File: config.mk
export PLATFORM = ihp-sg13g2
export DESIGN_NAME = cpu_loader
export DESIGN_NICKNAME = d
export VERILOG_FILES = /design/src/rtl/cpu_pkg.sv /design/src/rtl/loader_csum.sv /design/src/rtl/cpu_loader.sv
export SDC_FILE = /design/constraint.sdc
export NUM_CORES = 1
export LEC_CHECK = 0
export ABC_AREA = 1
export BUFFER_PORTS_ARGS = -buffer_cell sg13g2_buf_1
export CORE_ASPECT_RATIO = 0.6
export CORE_MARGIN = 20
export CORE_UTILIZATION = 29
export DETAILED_ROUTE_END_ITERATION = 8
export PLACE_DENSITY_LB_ADDON = 0.2
export SLEW_MARGIN = 25
export SYNTH_ARGS = -nofsm -noshare
export SYNTH_HDL_FRONTEND = slang
export SYNTH_SLANG_ARGS = --single-unit
File: constraint.sdc
create_clock -name clk -period 1 [get_ports clk]
set_input_delay 0.05 -clock clk [delete_from_list [all_inputs] [get_ports clk]]
set_output_delay 0.05 -clock clk [all_outputs]
set_load 0.05 [all_outputs]
File: src/rtl/cpu_pkg.sv
// Shared definitions for the CPU program loader: state encoding, header
// bit positions and default widths.
package cpu_pkg;

  localparam int DATA_W = 8;
  localparam int ADDR_W = 5;

  // Header byte layout
  localparam int HDR_INSTR = 7;
  localparam int HDR_RUN   = 6;

  typedef enum logic [2:0] {
    ST_IDLE,
    ST_LEN,
    ST_DATA,
    ST_CSUM,
    ST_RUN,
    ST_ERROR
  } state_t;

endpackage

File: src/rtl/loader_csum.sv
// Running XOR accumulator over the bytes of one frame.
// When clr and en are both high, the accumulator restarts with din, so the
// header byte seeds the new checksum on the same cycle it is accepted.
module loader_csum #(
  parameter int DATA_W = 8
) (
  input  logic              clk,
  input  logic              reset,
  input  logic              clr,
  input  logic              en,
  input  logic [DATA_W-1:0] din,
  output logic [DATA_W-1:0] acc
);

  logic [DATA_W-1:0] base;
  logic [DATA_W-1:0] term;

  // Select the starting value and the byte folded in this cycle
  always_comb begin
    base = clr ? '0 : acc;
    term = en ? din : '0;
  end

  // Accumulator register
  always_ff @(posedge clk) begin
    if (reset) begin
      acc <= '0;
    end else if (clr || en) begin
      acc <= base ^ term;
    end
  end

endmodule

File: src/rtl/cpu_loader.sv
// Host byte-stream loader for a small CPU.
// Parses framed writes (header, length, payload, checksum) into one-cycle
// load strobes, and starts/halts the CPU on command.
//
//   state    | meaning
//   ---------+-----------------------------------------------------------
//   ST_IDLE  | waiting for a header byte
//   ST_LEN   | header latched, waiting for the length byte
//   ST_DATA  | payload bytes; each accepted byte becomes one load strobe
//   ST_CSUM  | waiting for the checksum byte
//   ST_RUN   | CPU released from reset; stream is back-pressured
//   ST_ERROR | checksum mismatch; bytes swallowed until clr_error
module cpu_loader #(
  parameter int DATA_W = cpu_pkg::DATA_W,
  parameter int ADDR_W = cpu_pkg::ADDR_W
) (
  input  logic              clk,
  input  logic              reset,
  input  logic [DATA_W-1:0] in_data,
  input  logic              in_valid,
  output logic              in_ready,
  input  logic              halt,
  input  logic              clr_error,
  output logic [DATA_W-1:0] cpu_input,
  output logic [ADDR_W-1:0] load_address,
  output logic              load,
  output logic              is_instruction,
  output logic              cpu_reset,
  output logic              busy,
  output logic              error
);

  import cpu_pkg::*;

  state_t            state;
  state_t            state_nxt;
  logic              accept;
  logic [ADDR_W:0]   remain;
  logic [ADDR_W-1:0] addr;
  logic              instr_flag;
  logic              csum_clr;
  logic              csum_en;
  logic [DATA_W-1:0] csum_val;

  // Length byte to payload count: the low address bits give the count, and
  // zero stands for a full memory (2**ADDR_W bytes).
  function automatic logic [ADDR_W:0] len_to_count(input logic [DATA_W-1:0] len_byte);
    logic [ADDR_W-1:0] low;
    low = len_byte[ADDR_W-1:0];
    if (low == '0) begin
      len_to_count = {1'b1, {ADDR_W{1'b0}}};
    end else begin
      len_to_count = {1'b0, low};
    end
  endfunction

  assign accept = in_valid && in_ready;

  // Checksum covers header, length and payload; the header restarts it
  always_comb begin
    csum_clr = accept && (state == ST_IDLE);
    csum_en  = accept && ((state == ST_IDLE) || (state == ST_LEN) || (state == ST_DATA));
  end

  loader_csum #(
    .DATA_W (DATA_W)
  ) u_csum (
    .clk   (clk),
    .reset (reset),
    .clr   (csum_clr),
    .en    (csum_en),
    .din   (in_data),
    .acc   (csum_val)
  );

  // Next-state decode; status outputs are registered from this value
  always_comb begin
    state_nxt = state;
    case (state)
      ST_IDLE: begin
        if (accept) begin
          state_nxt = in_data[HDR_RUN] ? ST_RUN : ST_LEN;
        end
      end
      ST_LEN: begin
        if (accept) begin
          state_nxt = ST_DATA;
        end
      end
      ST_DATA: begin
        if (accept && (remain == {{ADDR_W{1'b0}}, 1'b1})) begin
          state_nxt = ST_CSUM;
        end
      end
      ST_CSUM: begin
        if (accept) begin
          state_nxt = (in_data == csum_val) ? ST_IDLE : ST_ERROR;
        end
      end
      ST_RUN: begin
        if (halt) begin
          state_nxt = ST_IDLE;
        end
      end
      ST_ERROR: begin
        if (clr_error) begin
          state_nxt = ST_IDLE;
        end
      end
      default: state_nxt = ST_IDLE;
    endcase
  end

  // State, frame context and all registered outputs
  always_ff @(posedge clk) begin
    if (reset) begin
      state          <= ST_IDLE;
      in_ready       <= 1'b1;
      cpu_reset      <= 1'b1;
      busy           <= 1'b0;
      error          <= 1'b0;
      load           <= 1'b0;
      cpu_input      <= '0;
      load_address   <= '0;
      is_instruction <= 1'b0;
      addr           <= '0;
      instr_flag     <= 1'b0;
      remain         <= '0;
    end else begin
      state     <= state_nxt;
      in_ready  <= (state_nxt != ST_RUN);
      cpu_reset <= (state_nxt != ST_RUN);
      busy      <= (state_nxt == ST_LEN) || (state_nxt == ST_DATA) || (state_nxt == ST_CSUM);
      error     <= (state_nxt == ST_ERROR);
      load      <= 1'b0;

      if (accept) begin
        case (state)
          ST_IDLE: begin
            // A run command carries no frame, so the load context is kept
            if (!in_data[HDR_RUN]) begin
              instr_flag <= in_data[HDR_INSTR];
              addr       <= in_data[ADDR_W-1:0];
            end
          end
          ST_LEN: begin
            remain <= len_to_count(in_data);
          end
          ST_DATA: begin
            load           <= 1'b1;
            cpu_input      <= in_data;
            load_address   <= addr;
            is_instruction <= instr_flag;
            addr           <= addr + 1'b1;
            remain         <= remain - 1'b1;
          end
          default: ;
        endcase
      end
    end
  end

endmodule
==> key figures <==
Min path
  • Hold path endpoint: cpu_input[5]
  • Worst min-delay path class: input port to flip-flop
  • Worst Hold Launch: in_data[5]
  • Hold Crit Depth: 3

Global route
  • Global-route usage over all layers: 4.60%
  • Pin count of the biggest net entering global routing: 9
  • Vias in the first global route: 2051
  • Gr ovfl total: 0
  • Initial antenna violation count: 0
  • First-pass GRT wire length: 12600 um

Timing
  • Worst-case clock skew: 0.00292 ns
  • Pins over their fanout limit: 0
  • Worst-Margin Slew: 0.232 ns
  • Final Hold Viols: 0
  • WHS: 0.0857 ns
  • RSZ-0062 raised after global routing: yes
  • Fin crit share: 93.8%
  • Slew headroom: 90.8%
  • Fmax: 1.07 GHz
  • Min Tclk post-route: 0.938 ns
  • Pins Over Slew Limit: 0
  • Setup violators final: 0
  • Total negative slack: 0 ns

Clock network
  • H-tree depth: 3
  • CTS tree: built
  • Root Driver: buf_8
  • CTS Buf Count: 9
  • Clk buf depth: 2
  • Clk sink count: 41
  • Hold-fix buffers, CTS: 0
  • Clock Pin Slew Worst Setup and Hold Paths: 0.03 ns
  • Clk Latency, worst-skew pair: 0.17 ns

Die
  • Core area: 13100 um2
  • Boundary Pins: 32
  • Initial core utilization: 30.3%
  • Row cnt: 23
  • Chip height: 131 um
  • DIE AREA: 24900 um2
  • Tap cell instance count: 0
  • Die width: 191 um

Route
  • Via count: 1942
  • WL per Instance: 20.6 um
  • Number of DRC markers in iteration 0: 82
  • First drt pass iteration count: 5
  • Routed vias/inst: 5.01
  • Final ANT Viol Nets: 0
  • DRT Metal2 WL: 3430 um
  • DRT Wirelength: 8000 um
  • Drt drc: 0
  • Metal4 WL: 118 um
  • Wire length on Metal3: 4410 um

Setup path
  • CP Class: flip-flop to flip-flop
  • R2R Setup Slk: 0.06 ns
  • Critical Path Fanout Max: 5
  • Worst EP arrival: 0.99 ns
  • Endpoint class of the critical path: flip-flop
  • R2r endpoint: u_csum.acc[2]
  • CP startpoint kind: flip-flop
  • Critical path required time: 1.05 ns
  • R2R depth: 7
  • Reg-to-reg startpoint: cpu_reset

Yosys
  • Number of synthesized register bits: 41
  • YS warnings: 1
  • Cell taking the most area after synthesis: dfrbpq_1
  • Avg Inst Size Synth: 15.1 um2
  • Top cell type's share of synthesized area: 50.6%
  • Netlist cell types: 26
  • Sequential-to-total area share from yosys stat: 50.6%
  • Syn Inst Count: 263
  • Post-synth top cells: a21oi_1, dfrbpq_1, nor2_1
  • Synth area leaders: dfrbpq_1, a21oi_1, nor2_1, o21ai_1, nand2_1
  • Main synth FF type: dfrbpq_1
  • Post-Syn Area: 3970 um2
  • Most common cell in the netlist: a21oi_1

Run
  • Max-cap violations: 0

Power and ir drop
  • Sw Share: 19.7%
  • Pwr Density: 774 nW/um2
  • Peak VDD IR: 6.17 mV
  • Leak Pwr: 515 nW
  • Clock share of power: 28.5%
  • Power Internal: 3.20 mW
  • Gate power share: 11.9%
  • Seq pwr share: 59.6%
  • Psw: 787 uW

Layout
  • Register area: 2020 um2
  • Nets@finish: 396
  • Area grow syn2layout: 30.0%
  • Filler cell count: 864
  • N_diodes: 0
  • Post-Route Utilization: 39.4%
  • Share of cells above drive strength 1: 13.7%
  • Area occupied by multi-input gates: 1710 um2

Outcome
  • Outcome: completed

Place
  • I/O Buffers: 31
  • Placer Congestion: 0.499
  • Post-DP HPWL: 6510 um
cell usage in the layout, fill, tap and decap left out:
cell | netlist | routed
buf_1 | 3 | 64
a21oi_1 | 45 | 41
tiehi | 1 | 41
dfrbpq_1 | 41 | 37
inv_1 | 29 | 36
nor2_1 | 40 | 34
o21ai_1 | 31 | 31
nand2_1 | 23 | 21
buf_8 | 2 | 16
xnor2_1 | 11 | 11
nor2_2 | 3 | 9
nand2_2 | 4 | 6
a21oi_2 | 2 | 6
buf_2 | 3 | 6
xor2_1 | 4 | 4
dfrbpq_2 | 0 | 4
nor3_1 | 3 | 3
nand3_1 | 3 | 3
nand3b_1 | 2 | 2
a21o_1 | 2 | 2
nand2b_1 | 2 | 2
nor2b_2 | 1 | 2
nor2b_1 | 3 | 2
buf_4 | 2 | 2
inv_2 | 1 | 1
nor3_2 | 1 | 1
nand4_1 | 1 | 1
worst max path at each step:
stage                         start       endpoint  depth (start not counted)
final                     cpu_reset  u_csum.acc[2]                          7
after global routing      cpu_reset     instr_flag                          7
after CTS                  state[2]      remain[0]                          5
after detailed placement  cpu_reset      remain[0]                          7
after global placement    cpu_reset       state[0]                          8
after floorplan           cpu_reset      remain[4]                          7
worst max-delay path, cell delays in order (launching register included):
cell and delay (ns):
dfrbpq_2 0.18, nand2_2 0.07, nor2_2 0.11, nand2_2 0.10, buf_1 0.14, nand2_1 0.06
xor2_1 0.11, nor2_1 0.05
cell families (layout without fill, tap and decap cells):
family	count (synthesis)	in the layout	share of synthesized area, %
simple gates	86	86	17.6
compound gates	80	80	18.8
flops	41	41	50.6
buf+inv	40	125	7.32
xor+xnor	15	15	5.49
other cells	1	41	0.183
final cells by class:
class / count / area share [%]
inverters: 30 / 3.20
flip-flops and latches: 41 / 39.1
clock buffers: 9 / 4.12
clock inverters: 7 / 0.739
multi-input cells: 181 / 33.3
tie cells: 41 / 5.77
repair buffers: 79 / 13.8
metrics by stage:
stage	area, um2	cells	setup WS, ns	power [mW]
global route	5160	388	-0.0433	4.16
global placement	4700	358	-0.0332	2.83
floorplan	4260	303	0.0248	2.69
detailed placement	4700	358	-0.00903	2.83
finish	5160	388	0.0620	3.99
CTS	4970	376	0.00384	3.99
registers in the layout, summed over array words and instances, names as in the netlist:
name / flops
error: 1
load_address: 5
is_instruction: 1
busy: 1
load: 1
addr: 5
cpu_reset: 1
instr_flag: 1
state: 3
cpu_input: 8
u_csum.acc: 8
remain: 6
power by group through the flow:
stage,registers [mW],clock network [mW],logic [mW]
floorplan,2.42,0,0.263
global placement,2.39,0,0.434
detailed placement,2.39,0,0.435
CTS,2.37,1.17,0.441
global route,2.38,1.24,0.533
finish,2.38,1.14,0.475
repair_timing:
| action | in CTS | in global routing |
|---|---|---|
| endpoints found under the setup margin | 2 | 40 |
| pin swaps | 1 | 6 |
| setup buffers | 2 | 12 |
| resized for setup | 0 | 23 |
layer usage:
layer | up-vias | track usage (%) | part of all wire [%]
Metal1 | 1092 | - | -
Metal2 | 823 | 8.88 | 43
Metal3 | 20 | 9.40 | 55
Metal4 | 7 | 0 | 1.5
Metal5 | - | 0 | 0.57
No activity file was read; power rests on OpenSTA's default activity.
